### config.mk
export PLATFORM = ihp-sg13g2
export DESIGN_NAME = uart_tx_param
export DESIGN_NICKNAME = d
export VERILOG_FILES = /design/src/rtl/uart_tx_param.sv
export SDC_FILE = /design/constraint.sdc
export NUM_CORES = 1
export LEC_CHECK = 0
export BUFFER_PORTS_ARGS = -buffer_cell sg13g2_buf_2
export CAP_MARGIN = 10
export CELL_PAD_IN_SITES_DETAIL_PLACEMENT = 0
export CELL_PAD_IN_SITES_GLOBAL_PLACEMENT = 1
export CORE_AREA = 20 20 146 137
export DETAILED_ROUTE_END_ITERATION = 7
export DIE_AREA = 0 0 166 157
export GPL_TIMING_DRIVEN = 0
export PLACE_DENSITY_LB_ADDON = 0.1
export REMOVE_ABC_BUFFERS = 1
export SLEW_MARGIN = 20
export SYNTH_ARGS = -nofsm -noshare
export SYNTH_HDL_FRONTEND = slang
export SYNTH_SLANG_ARGS = --single-unit
### constraint.sdc
create_clock -name hwclk -period 1.89 [get_ports hwclk]
set_input_delay 0.378 -clock hwclk [delete_from_list [all_inputs] [get_ports hwclk]]
set_output_delay 0.378 -clock hwclk [all_outputs]
set_load 0.01 [all_outputs]
### src/rtl/uart_tx_param.sv
// Parametrised UART transmitter with a word FIFO and valid/ready input handshake.
// Frame: start bit, DATA_BITS data bits LSB first, optional parity, STOP_BITS stop bits.
module uart_tx_param #(
  parameter int unsigned CLK_HZ     = 12_000_000,
  parameter int unsigned BAUD       = 115200,
  parameter int unsigned DATA_BITS  = 8,
  parameter int unsigned PARITY     = 0,
  parameter int unsigned STOP_BITS  = 1,
  parameter int unsigned FIFO_DEPTH = 4
) (
  input  logic                          hwclk,
  input  logic                          rst,
  input  logic [DATA_BITS-1:0]          tx_data,
  input  logic                          tx_valid,
  output logic                          tx_ready,
  output logic                          ftdi_tx,
  output logic                          busy,
  output logic [$clog2(FIFO_DEPTH):0]   fifo_count
);

  localparam int unsigned CLKS_PER_BIT = CLK_HZ / BAUD;
  localparam int unsigned CNT_W        = (CLKS_PER_BIT > 1) ? $clog2(CLKS_PER_BIT) : 1;
  localparam int unsigned PTR_W        = $clog2(FIFO_DEPTH);
  localparam int unsigned FCNT_W       = PTR_W + 1;
  localparam int unsigned IDX_W        = $clog2(DATA_BITS);

  typedef enum logic [2:0] {
    S_IDLE,
    S_START,
    S_DATA,
    S_PARITY,
    S_STOP
  } state_e;

  state_e               state_q, state_d;
  logic [CNT_W-1:0]     baud_q, baud_d;
  logic [IDX_W-1:0]     bit_q, bit_d;
  logic [DATA_BITS-1:0] shift_q, shift_d;
  logic                 par_q, par_d;
  logic                 tx_q, tx_d;
  logic                 busy_q, busy_d;

  logic [DATA_BITS-1:0] mem_q [FIFO_DEPTH];
  logic [PTR_W-1:0]     wr_ptr_q, wr_ptr_d;
  logic [PTR_W-1:0]     rd_ptr_q, rd_ptr_d;
  logic [FCNT_W-1:0]    count_q, count_d;

  logic                 push;
  logic                 pop;
  logic                 empty;
  logic                 bit_end;
  logic                 start_frame;
  logic [DATA_BITS-1:0] head;

  assign tx_ready   = (count_q != FCNT_W'(FIFO_DEPTH));
  assign push       = tx_valid & tx_ready;
  assign empty      = (count_q == '0);
  assign head       = mem_q[rd_ptr_q];
  assign bit_end    = (baud_q == CNT_W'(CLKS_PER_BIT - 1));
  assign ftdi_tx    = tx_q;
  assign busy       = busy_q;
  assign fifo_count = count_q;

  // Frame sequencer: next state, line level and baud/bit counters.
  always_comb begin
    state_d     = state_q;
    bit_d       = bit_q;
    shift_d     = shift_q;
    par_d       = par_q;
    tx_d        = tx_q;
    busy_d      = busy_q;
    start_frame = 1'b0;
    pop         = 1'b0;
    baud_d      = (state_q == S_IDLE || bit_end) ? '0 : baud_q + CNT_W'(1);

    unique case (state_q)
      S_IDLE: begin
        tx_d   = 1'b1;
        busy_d = 1'b0;
        if (!empty) start_frame = 1'b1;
      end
      S_START: begin
        if (bit_end) begin
          state_d = S_DATA;
          bit_d   = '0;
          tx_d    = shift_q[0];
          shift_d = shift_q >> 1;
        end
      end
      S_DATA: begin
        if (bit_end) begin
          if (bit_q == IDX_W'(DATA_BITS - 1)) begin
            bit_d = '0;
            if (PARITY != 0) begin
              state_d = S_PARITY;
              tx_d    = par_q;
            end else begin
              state_d = S_STOP;
              tx_d    = 1'b1;
            end
          end else begin
            bit_d   = bit_q + IDX_W'(1);
            tx_d    = shift_q[0];
            shift_d = shift_q >> 1;
          end
        end
      end
      S_PARITY: begin
        if (bit_end) begin
          state_d = S_STOP;
          bit_d   = '0;
          tx_d    = 1'b1;
        end
      end
      S_STOP: begin
        if (bit_end) begin
          if (bit_q == IDX_W'(STOP_BITS - 1)) begin
            if (!empty) begin
              start_frame = 1'b1;
            end else begin
              state_d = S_IDLE;
              tx_d    = 1'b1;
              busy_d  = 1'b0;
            end
          end else begin
            bit_d = bit_q + IDX_W'(1);
          end
        end
      end
      default: begin
        state_d = S_IDLE;
        tx_d    = 1'b1;
        busy_d  = 1'b0;
      end
    endcase

    // Pop the head word straight into the shifter; parity comes from the popped word.
    if (start_frame) begin
      pop     = 1'b1;
      state_d = S_START;
      baud_d  = '0;
      bit_d   = '0;
      shift_d = head;
      par_d   = (PARITY == 1) ? ~(^head) : (^head);
      tx_d    = 1'b0;
      busy_d  = 1'b1;
    end
  end

  // FIFO pointer and occupancy update; push and pop together leave the count unchanged.
  always_comb begin
    wr_ptr_d = push ? wr_ptr_q + PTR_W'(1) : wr_ptr_q;
    rd_ptr_d = pop  ? rd_ptr_q + PTR_W'(1) : rd_ptr_q;
    unique case ({push, pop})
      2'b10:   count_d = count_q + FCNT_W'(1);
      2'b01:   count_d = count_q - FCNT_W'(1);
      default: count_d = count_q;
    endcase
  end

  // FIFO storage; contents need no reset since occupancy is tracked separately.
  always_ff @(posedge hwclk) begin
    if (push) mem_q[wr_ptr_q] <= tx_data;
  end

  // State and datapath registers with synchronous reset.
  always_ff @(posedge hwclk) begin
    if (rst) begin
      state_q  <= S_IDLE;
      baud_q   <= '0;
      bit_q    <= '0;
      shift_q  <= '0;
      par_q    <= 1'b0;
      tx_q     <= 1'b1;
      busy_q   <= 1'b0;
      wr_ptr_q <= '0;
      rd_ptr_q <= '0;
      count_q  <= '0;
    end else begin
      state_q  <= state_d;
      baud_q   <= baud_d;
      bit_q    <= bit_d;
      shift_q  <= shift_d;
      par_q    <= par_d;
      tx_q     <= tx_d;
      busy_q   <= busy_d;
      wr_ptr_q <= wr_ptr_d;
      rd_ptr_q <= rd_ptr_d;
      count_q  <= count_d;
    end
  end

endmodule

==> metrics.md, run 1 <==
| Metric | Value |
|---|---|
| Outcome | `finished with violations` |
| Failing checks | `fanout limit` |
| Placement Setup Slack | `66.4 ps` |
| Final slew viol count | `0` |
| First-pass GRT wire length | `13,400 um` |
| Slowest CP cell | `a21o_1` |
| TritonCTS clock tree | `done` |
| Sequential area share after synthesis | `56.1%` |
| Synth area leader | `dfrbpq_1` |
| CP dominant cell by count | `buf_1` |
| Clk slew on worst S/H paths | `30 ps` |
| Vias post-DR | `1,976` |
| Worst slew pin tran | `544 ps` |
| TritonCTS buffer count | `17` |
| Synth unique cells | `29` |
| CTS root buffer | `buf_4` |
| Post-synth top area share | `56.1%` |
| Peak Freq | `600 MHz` |
| Ys flop type | `dfrbpq_1` |
| Via density | `5.50` |
| Clock buffer depth | `2` |
| RR Endpoint | `shift_q[1]` |
| Post-Synthesis Cell Area | `5590 um2` |
| Initial core utilization | `39.2%` |
| Pwr dens | `658 nW/um2` |
| Post-Route WL | `8180 um` |
| Critical Path End Type | `flip-flop` |
| Core ar. | `14,300 um2` |
| Remaining antenna violation count after routing | `0` |
| Leak | `516 nW` |
| CP Data Arrival Time | `1870 ps` |
| Rel. slew slack | `78.3%` |
| Fin crit share | `88.2%` |
| Worst vdd ir | `4.68 mV` |
| R2R Setup Slk | `220 ps` |
| Largest net degree at the start of global routing | `17` |
| Die H | `157 um` |
| Area delta synth->final | `17.2%` |
| Rows | `30` |
| CP Depth | `10` |
| Clk sinks | `64` |
| Yosys reg bits | `64` |
| Worst-path cell chain | `buf_1 -> nor3_2 -> nand4_1 -> buf_2 -> a21o_1 -> buf_1 -> buf_1 -> buf_1 -> o21ai_1 -> a21oi_1` |
| Vias in the first global route | `2,184` |
| Ys Warns | `1` |
| Gate count of the mapped netlist | `264` |
| Delay-heaviest family, CP | `buffers and inverters` |
| Leading post-synthesis cells by cell area | `dfrbpq_1, mux2_1, mux4_1, a21oi_1, nor2_1` |
| Post-route total power | `4.31 mW` |
| Setup ws final | `224 ps` |
| Worst flop-to-flop path startpoint | `bit_q[0]` |
| CP Buf/Inv Count | `5` |
| Initial antenna violation count | `0` |
| GR Overflow Total | `0` |
| Drt wl/cell | `22.8 um` |
| Final hold viol count | `0` |
| H-Tree Depth | `4` |
| R2R depth | `10` |
| Avg Inst Size Synth | `21.2 um2` |
| CP peak stage delay | `230 ps` |
| Drt drc | `0` |
| CP required | `2100 ps` |
| Unrepaired setup endpoints after global routing | `no` |
| Worst Skew | `3.83 ps` |
| TritonRoute pass-1 iters | `4` |
| CP Class | `flip-flop to flip-flop` |
| Crit path to | `shift_q[1]` |
| Max-fanout violation count | `1` |
| # diodes | `0` |
| Die Wd | `166 um` |
| Critical path fanouts, max | `8` |
| Total negative slack | `0 ps` |
| Tot GR Track Use | `4.65%` |
| Worst setup path start | `bit_q[0]` |
| Tmin final | `1670 ps` |
| Top cells by count, synth | `dfrbpq_1, mux2_1, nor2_1, a21oi_1, inv_1` |
| CP startpoint kind | `flip-flop` |
| Hold Path Class | `input port to flip-flop` |
| Total Nets Final | `372` |
| Hold buffers post-CTS | `0` |
| Iter 0 DRT Violations | `63` |
| Post-DP HPWL | `5880 um` |
| Max cap viols | `0` |
| Io pins | `17` |
| Fraction of layout cells with a size suffix above 1 | `10.6%` |
| Routability congestion estimate | `0.476` |
| Final setup violation count | `0` |
| Count leader, synth | `dfrbpq_1` |
| Well Taps | `0` |
| Clock Latency Late Sink | `330 ps` |
| Die ar. | `26,100 um2` |
| Port bufs | `16` |
logic make-up after synthesis:
| logic type | share of synthesized area, % |
|---|---|
| AND/OR/NAND/NOR | 11.5 |
| flip-flops | 56.1 |
| multiplexers | 18.8 |
| AO/OA/AOI/OAI | 7.24 |
| buffers and inverters | 3.70 |
| XOR/XNOR | 2.60 |
| other | 0.130 |
sequential cells by signal (all words and copies together) (netlist names), named ones only:
name	cells
ftdi_tx	1
fifo_count	3
rd_ptr_q	2
bit_q	3
wr_ptr_q	2
state_q	3
baud_q	7
busy	1
mem_q	32
shift_q	8
worst min-delay path by stage:
stage                     from  depth (start not counted)          end  slack (ps)
floorplan            baud_q[0]                          1    baud_q[0]         270
global placement     baud_q[0]                          1    baud_q[0]         290
detailed placement   baud_q[0]                          1    baud_q[0]         290
CTS                 tx_data[4]                          2  mem_q[3][4]         250
global route        tx_data[3]                          2  mem_q[2][3]         240
finish              tx_data[4]                          2  mem_q[3][4]         260
worst reg2reg max path: stages, from the launching register on:
cell and delay, ps:
dfrbpq_1 180, buf_1 140, nor3_2 120, nand4_1 110, buf_2 110, a21o_1 240, buf_1 160, buf_1 150
buf_1 170, o21ai_1 120, a21oi_1 40
routing by layer:
metal	vias up	routed length [um]	GRT usage [%]
Metal1	1116	-	-
Metal5	-	0	0
Metal2	842	4340	11.4
Metal4	0	70	0
Metal3	18	3780	7.71
cells in the final DEF, fill, tap and decap left out, drive strengths merged, types with 7 or more instances in the layout:
master  netlist  final
tiehi         1     64
dfrbpq       64     64
a21oi        21     21
nand2        10     10
mux4          8      8
o21ai        13     13
nor2         22     22
mux2         41     41
inv          16     16
buf          12     44
nand3         9      9
nand2b        7      7
power breakdown:
part / internal (mW) / switching [mW]
registers: 2.31 / 0.166
clock network: 0.636 / 0.366
logic: 0.446 / 0.384
total: 3.40 / 0.916
through the flow:
stage,util (%),cells,cell area (um2),hold WS [ps]
2_1_floorplan,-,315,5930,269
5_1_grt,45.9,359,6550,241
6_report,45.9,359,6550,262
3_3_place_gp,42.6,331,6070,288
3_5_place_dp,43.1,341,6140,290
4_1_cts,45.8,358,6540,245
area by class of cell:
class / instances / area, um2
fillers: 828 / 7710
flip-flops and latches: 64 / 3140
multi-input cells: 171 / 2250
tie cells: 64 / 464
clock buffers: 17 / 392
repair buffers: 27 / 227
inverters: 16 / 87.1
timing repair:
| action | CTS | global route |
|---|---|---|
| setup buffers | 0 | 2 |
| gates resized for setup | 0 | 1 |
| endpoints found under the setup margin | 0 | 7 |
(Power assumes the default switching activity.)
==> inputs of run 2 (changes only) <==
==> constraint.sdc (replaced) <==
create_clock -name hwclk -period 1.76 [get_ports hwclk]
set_input_delay 0.352 -clock hwclk [delete_from_list [all_inputs] [get_ports hwclk]]
set_output_delay 0.352 -clock hwclk [all_outputs]
set_load 0.01 [all_outputs]
==> metrics.md, run 2 (same netlist as run 1, synthesis figures left out) <==
| Metric | Value |
|---|---|
| Leak | `516 nW (about the same)` |
| Via density | `5.54 (was 5.50)` |
| TritonCTS clock tree | `done (unchanged)` |
| Worst vdd ir | `5.04 mV (was 4.68 mV)` |
| Metal3 WL post-DR | `3770 um (was 3780 um)` |
| Initial antenna violation count | `0 (unchanged)` |
| Rel. slew slack | `78.3% (about the same)` |
| Drt wl/cell | `22.8 um (about the same)` |
| Unrepaired setup endpoints after global routing | `no (unchanged)` |
| Routed length on Metal2 | `4300 um (was 4340 um)` |
| Largest register by flop count | `mem_q (unchanged)` |
| Multi-input logic area | `2250 um2 (about the same)` |
| Max-fanout violation count | `1 (unchanged)` |
| Remaining antenna violation count after routing | `0 (unchanged)` |
| Max cap viols | `0 (unchanged)` |
| Sw Ratio | `21.2% (about the same)` |
| Io pins | `17 (unchanged)` |
| Clk sinks | `64 (unchanged)` |
| Initial core utilization | `39.2% (unchanged)` |
| Critical path fanouts, max | `8 (unchanged)` |
| R2R depth | `5 (was 10)` |
| Die Wd | `166 um (unchanged)` |
| Critical Path End Type | `flip-flop (unchanged)` |
| CP peak stage delay | `440 ps (was 230 ps)` |
| Clock Latency Late Sink | `330 ps (about the same)` |
| Peak Freq | `654 MHz (was 600 MHz)` |
| Vias in the first global route | `2,192 (was 2,184)` |
| Sequential share of power | `57.4% (was 57.5%)` |
| Failing checks | `fanout limit (unchanged)` |
| Largest net degree at the start of global routing | `17 (unchanged)` |
| Hold Path Class | `input port to flip-flop (unchanged)` |
| Die H | `157 um (unchanged)` |
| Biggest regs | `mem_q (32), shift_q (8), baud_q (7) (unchanged)` |
| Worst Skew | `3.86 ps (was 3.83 ps)` |
| Hold Crit Endpoint | `mem_q[3][4] (unchanged)` |
| Final setup violation count | `0 (unchanged)` |
| R2R Setup Slk | `230 ps (was 220 ps)` |
| Min-delay src | `tx_data[4] (unchanged)` |
| Total Nets Final | `372 (unchanged)` |
| Sequential Area | `3140 um2 (unchanged)` |
| Vias post-DR | `1,990 (was 1,976)` |
| Worst-path cell chain | `and3_1 -> nand3_1 -> nand3b_1 -> mux2_1 -> a21oi_1 (was buf_1 -> nor3_2 -> nand4_1 -> buf_2 -> a21o_1 -> buf_1 -> buf_1 -> buf_1 -> o21ai_1 -> a21oi_1)` |
| Tot GR Track Use | `4.66% (was 4.65%)` |
| Iter 0 DRT Violations | `61 (was 63)` |
| Core ar. | `14,300 um2 (unchanged)` |
| Rows | `30 (unchanged)` |
| CTS root buffer | `buf_4 (unchanged)` |
| Port bufs | `16 (unchanged)` |
| CP Class | `flip-flop to flip-flop (unchanged)` |
| Well Taps | `0 (unchanged)` |
| Worst flop-to-flop path startpoint | `baud_q[0] (was bit_q[0])` |
| Clock buffer depth | `2 (unchanged)` |
| GR Overflow Total | `0 (unchanged)` |
| Most frequent cells in the layout | `dfrbpq_1, tiehi, mux2_1 (unchanged)` |
| Fraction of layout cells with a size suffix above 1 | `10.6% (unchanged)` |
| TritonRoute pass-1 iters | `4 (unchanged)` |
| Outcome | `finished with violations (unchanged)` |
| CP Buf/Inv Count | `0 (was 5)` |
| Pint | `3.66 mW (was 3.40 mW)` |
| Post-Route WL | `8180 um (about the same)` |
| Drt drc | `0 (unchanged)` |
| CP startpoint kind | `flip-flop (unchanged)` |
| Tmin final | `1530 ps (was 1670 ps)` |
| Final slew viol count | `0 (unchanged)` |
| CP required | `1960 ps (was 2100 ps)` |
| Slowest CP cell | `nand3b_1 (was a21o_1)` |
| Delay-heaviest family, CP | `simple AND/OR/NAND/NOR gates (was buffers and inverters)` |
| Fin crit share | `86.9% (was 88.2%)` |
| # diodes | `0 (unchanged)` |
| Comb power frac | `19.4% (was 19.3%)` |
| Hold WS | `236 ps (was 262 ps)` |
| Hold Path Depth | `2 (unchanged)` |
| Routability congestion estimate | `0.476 (unchanged)` |
| Clk pwr share | `23.2% (about the same)` |
| CP Data Arrival Time | `1730 ps (was 1870 ps)` |
| Metal4 wire length | `110 um (was 70 um)` |
| Fill count | `827 (was 828)` |
| Post-route total power | `4.64 mW (was 4.31 mW)` |
| Pwr dens | `709 nW/um2 (was 658 nW/um2)` |
| TritonCTS buffer count | `17 (unchanged)` |
| Area delta synth->final | `17.2% (unchanged)` |
| RR Endpoint | `shift_q[3] (was shift_q[1])` |
| Max FFs per register | `32 (unchanged)` |
| P_sw | `986 uW (was 916 uW)` |
| Final cell count without fillers | `359 (unchanged)` |
| Die ar. | `26,100 um2 (unchanged)` |
| Hold buffers post-CTS | `0 (unchanged)` |
| Clk slew on worst S/H paths | `30 ps (about the same)` |
| First-pass GRT wire length | `13,400 um (about the same)` |
| H-Tree Depth | `4 (unchanged)` |
| Placed cells | `341 (unchanged)` |
| Final hold viol count | `0 (unchanged)` |
| Worst slew pin tran | `544 ps (about the same)` |
| Post-DP HPWL | `5880 um (unchanged)` |
==> run 2: cell type report <==
type / instances / area share, %
clock buffers: 17 / 5.98
tie cells: 64 / 7.09
repair buffers: 27 / 3.43
flip-flops and latches: 64 / 47.9
multi-input cells: 171 / 34.3
inverters: 16 / 1.33
==> run 2: timing repair <==
action / 4_1_cts / 5_1_grt
cloned: 0 / 0
setup buffers: 1 / 1
pin swaps: 1 / 1
resized for setup: 0 / 2
endpoints found under the setup margin: 2 / 7
==> run 2: metrics by stage <==
stage / TNS (ps) / area, um2 / utilization [%] / worst slack (ps)
3_3_place_gp: 0 / 6070 / 42.6 / 122
4_1_cts: 0 / 6540 / 45.9 / 21.8
6_report: 0 / 6550 / 45.9 / 230
2_1_floorplan: 0 / 5930 / - / 401
3_5_place_dp: -113 / 6140 / 43.1 / -63.6
5_1_grt: 0 / 6550 / 45.9 / 47.3
==> run 2: how the worst max path moves through the flow <==
stage	startpoint	endpoint	slack (ps)	depth (start not counted)
finish	baud_q[0]	shift_q[3]	230	5
global route	baud_q[0]	shift_q[0]	50	5
CTS	fifo_count[0]	shift_q[7]	20	9
detailed placement	bit_q[0]	shift_q[1]	-60	10
global placement	baud_q[0]	fifo_count[1]	120	5
floorplan	baud_q[0]	fifo_count[1]	400	5
==> run 2: layer usage <==
metal,share of wire [%],GRT usage [%],vias up
Metal5,0,0,-
Metal2,53,11.4,851
Metal3,46,7.72,23
Metal4,1.3,0,0
Metal1,-,-,1116
==> run 2: power by group through the flow <==
stage	Clock (mW)	Sequential, mW	Combinational [mW]
final	1.08	2.66	0.900
after global routing	1.17	2.70	1.01
after CTS	1.11	2.67	0.916
after detailed placement	0	2.69	0.908
after global placement	0	2.68	0.877
after floorplan	0	2.64	0.684
==> inputs of run 3 (changes only) <==
--- a/config.mk
+++ b/config.mk
@@ -9,9 +9,9 @@
 export CAP_MARGIN = 10
 export CELL_PAD_IN_SITES_DETAIL_PLACEMENT = 0
 export CELL_PAD_IN_SITES_GLOBAL_PLACEMENT = 1
-export CORE_AREA = 20 20 146 137
+export CORE_AREA = 20 20 133 125
 export DETAILED_ROUTE_END_ITERATION = 7
-export DIE_AREA = 0 0 166 157
+export DIE_AREA = 0 0 153 145
 export GPL_TIMING_DRIVEN = 0
 export PLACE_DENSITY_LB_ADDON = 0.1
 export REMOVE_ABC_BUFFERS = 1
==> metrics.md, run 3 (same netlist as run 1, synthesis figures left out) <==
| Metric | Value |
|---|---|
| Rows | `27 (was 30)` |
| First-pass GRT wire length | `13,000 um (was 13,400 um)` |
| Rel. slew slack | `78.3% (about the same)` |
| Final cell count without fillers | `358 (was 359)` |
| Pint | `3.65 mW (was 3.66 mW)` |
| Failing checks | `fanout limit (unchanged)` |
| Placed cells | `341 (unchanged)` |
| Max FFs per register | `32 (unchanged)` |
| H-Tree Depth | `4 (unchanged)` |
| Clk slew on worst S/H paths | `30 ps (about the same)` |
| GR Overflow Total | `0 (unchanged)` |
| Tmin final | `1580 ps (was 1530 ps)` |
| CTS root buffer | `buf_4 (unchanged)` |
| R2R depth | `9 (was 5)` |
| TritonCTS clock tree | `done (unchanged)` |
| CP Class | `flip-flop to flip-flop (unchanged)` |
| Unrepaired setup endpoints after global routing | `no (unchanged)` |
| Sequential share of power | `57.5% (was 57.4%)` |
| Clk pwr share | `23.2% (about the same)` |
| Vias post-DR | `1,977 (was 1,990)` |
| Total negative slack | `0 ps (unchanged)` |
| Hold Path Class | `input port to flip-flop (unchanged)` |
| CP Data Arrival Time | `1800 ps (was 1730 ps)` |
| Vias in the first global route | `2,137 (was 2,192)` |
| Placement Setup Slack | `-36.0 ps (was -63.6 ps)` |
| Initial antenna violation count | `0 (unchanged)` |
| CP startpoint kind | `flip-flop (unchanged)` |
| Die ar. | `22,200 um2 (was 26,100 um2)` |
| Leak | `345 nW (was 516 nW)` |
| Drt wl/cell | `21.7 um (was 22.8 um)` |
| Pwr dens | `707 nW/um2 (was 709 nW/um2)` |
| Total Nets Final | `371 (was 372)` |
| Hold Crit Endpoint | `mem_q[2][4] (was mem_q[3][4])` |
| Critical path fanouts, max | `8 (unchanged)` |
| Max cap viols | `0 (unchanged)` |
| RR Endpoint | `shift_q[1] (was shift_q[3])` |
| Max-fanout violation count | `1 (unchanged)` |
| # diodes | `0 (unchanged)` |
| Worst vdd ir | `4.79 mV (was 5.04 mV)` |
| Iter 0 DRT Violations | `91 (was 61)` |
| Hold buffers post-CTS | `0 (unchanged)` |
| Tot GR Track Use | `5.24% (was 4.66%)` |
| Post-Route WL | `7780 um (was 8180 um)` |
| Fraction of layout cells with a size suffix above 1 | `10.6% (about the same)` |
| Clk sinks | `64 (unchanged)` |
| R2R Setup Slk | `180 ps (was 230 ps)` |
| Drt drc | `0 (unchanged)` |
| Sw Ratio | `21.1% (was 21.2%)` |
| Peak Freq | `631 MHz (was 654 MHz)` |
| Min-delay src | `tx_data[4] (unchanged)` |
| Most frequent cells in the layout | `dfrbpq_1, tiehi, mux2_1 (unchanged)` |
| Die Wd | `153 um (was 166 um)` |
| Core ar. | `11,500 um2 (was 14,300 um2)` |
| Port bufs | `16 (unchanged)` |
| Worst slew pin tran | `544 ps (about the same)` |
| Fin crit share | `90.0% (was 86.9%)` |
| Area delta synth->final | `17.1% (was 17.2%)` |
| Hold Path Depth | `2 (unchanged)` |
| Largest register by flop count | `mem_q (unchanged)` |
| Post-DP HPWL | `5700 um (was 5880 um)` |
| TritonRoute pass-1 iters | `4 (unchanged)` |
| Critical Path End Type | `flip-flop (unchanged)` |
| Die H | `145 um (was 157 um)` |
| Setup ws final | `175 ps (was 230 ps)` |
| Comb power frac | `19.3% (was 19.4%)` |
| Outcome | `finished with violations (unchanged)` |
| Fill count | `607 (was 827)` |
| Remaining antenna violation count after routing | `0 (unchanged)` |
| Biggest regs | `mem_q (32), shift_q (8), baud_q (7) (unchanged)` |
| Clock Latency Late Sink | `330 ps (about the same)` |
| Routability congestion estimate | `0.472 (was 0.476)` |
| P_sw | `978 uW (was 986 uW)` |
| Final hold viol count | `0 (unchanged)` |
| Clock buffer depth | `2 (unchanged)` |
| Initial core utilization | `48.5% (was 39.2%)` |
| Via density | `5.52 (was 5.54)` |
| Worst Skew | `3.33 ps (was 3.86 ps)` |
| Io pins | `17 (unchanged)` |
| CP required | `1970 ps (was 1960 ps)` |
| Largest net degree at the start of global routing | `17 (unchanged)` |
| Well Taps | `0 (unchanged)` |
| Final setup violation count | `0 (unchanged)` |
| TritonCTS buffer count | `17 (unchanged)` |
| Final slew viol count | `0 (unchanged)` |
| Worst flop-to-flop path startpoint | `bit_q[0] (was baud_q[0])` |
-- run 3: cell types whose count changed in the layout (fill, tap and decap cells not counted), sizes merged --
cell	previous run	this run
buf	44	43
-- run 3: timing repair --
item,in CTS,in global routing
endpoints found under the setup margin,2,6
cloned,0,0
hold endpoints to repair,0,0
resized for setup,0,2
setup buffers,1,0
pin swaps,1,0
-- run 3: how the worst max path moves through the flow --
stage	cells after the start	from	end	slack, ps
2_1_floorplan	5	baud_q[0]	fifo_count[1]	400
3_3_place_gp	5	baud_q[0]	fifo_count[1]	140
3_5_place_dp	10	bit_q[0]	shift_q[1]	-40
4_1_cts	9	fifo_count[0]	shift_q[7]	30
5_1_grt	9	bit_q[0]	shift_q[1]	20
6_report	9	bit_q[0]	shift_q[1]	180
-- run 3: layer usage --
layer | up-vias | GRT usage [%] | routed length [um]
Metal5 | - | 0 | 0
Metal4 | 0 | 0 | 65
Metal3 | 14 | 8.82 | 3580
Metal2 | 846 | 12.6 | 4130
Metal1 | 1117 | - | -
-- run 3: power groups by stage --
stage | sequential (mW) | combinational [mW] | clock (mW)
2_1_floorplan | 2.64 | 0.684 | 0
3_3_place_gp | 2.68 | 0.870 | 0
3_5_place_dp | 2.68 | 0.903 | 0
4_1_cts | 2.66 | 0.910 | 1.10
5_1_grt | 2.69 | 1.01 | 1.16
6_report | 2.66 | 0.895 | 1.07
-- run 3: final cells by class --
type | count | area, um2 | area share [%]
Tie cell | 64 | 464 | 7.10
Clock buffer | 17 | 392 | 5.99
Sequential cell | 64 | 3140 | 47.9
Multi-Input combinational cell | 171 | 2250 | 34.3
Timing Repair Buffer | 26 | 220 | 3.35
Inverter | 16 | 87.1 | 1.33
-- run 3: worst max-delay path: stages, from the launching register on --
cell and delay [ps]:
dfrbpq_1 180, buf_1 130, nor3_2 130, nand4_1 160, a21o_1 270, buf_1 150
buf_1 150, buf_2 150, o21ai_1 110, a21oi_1 40
-- run 3: metrics by stage --
step / hold slack (ps) / power, mW / util, % / area (um2)
6_report: 234 / 4.63 / 56.8 / 6540
4_1_cts: 222 / 4.67 / 56.8 / 6540
5_1_grt: 209 / 4.86 / 56.8 / 6540
2_1_floorplan: 269 / 3.32 / - / 5930
3_3_place_gp: 285 / 3.55 / 52.7 / 6070
3_5_place_dp: 289 / 3.59 / 53.4 / 6140
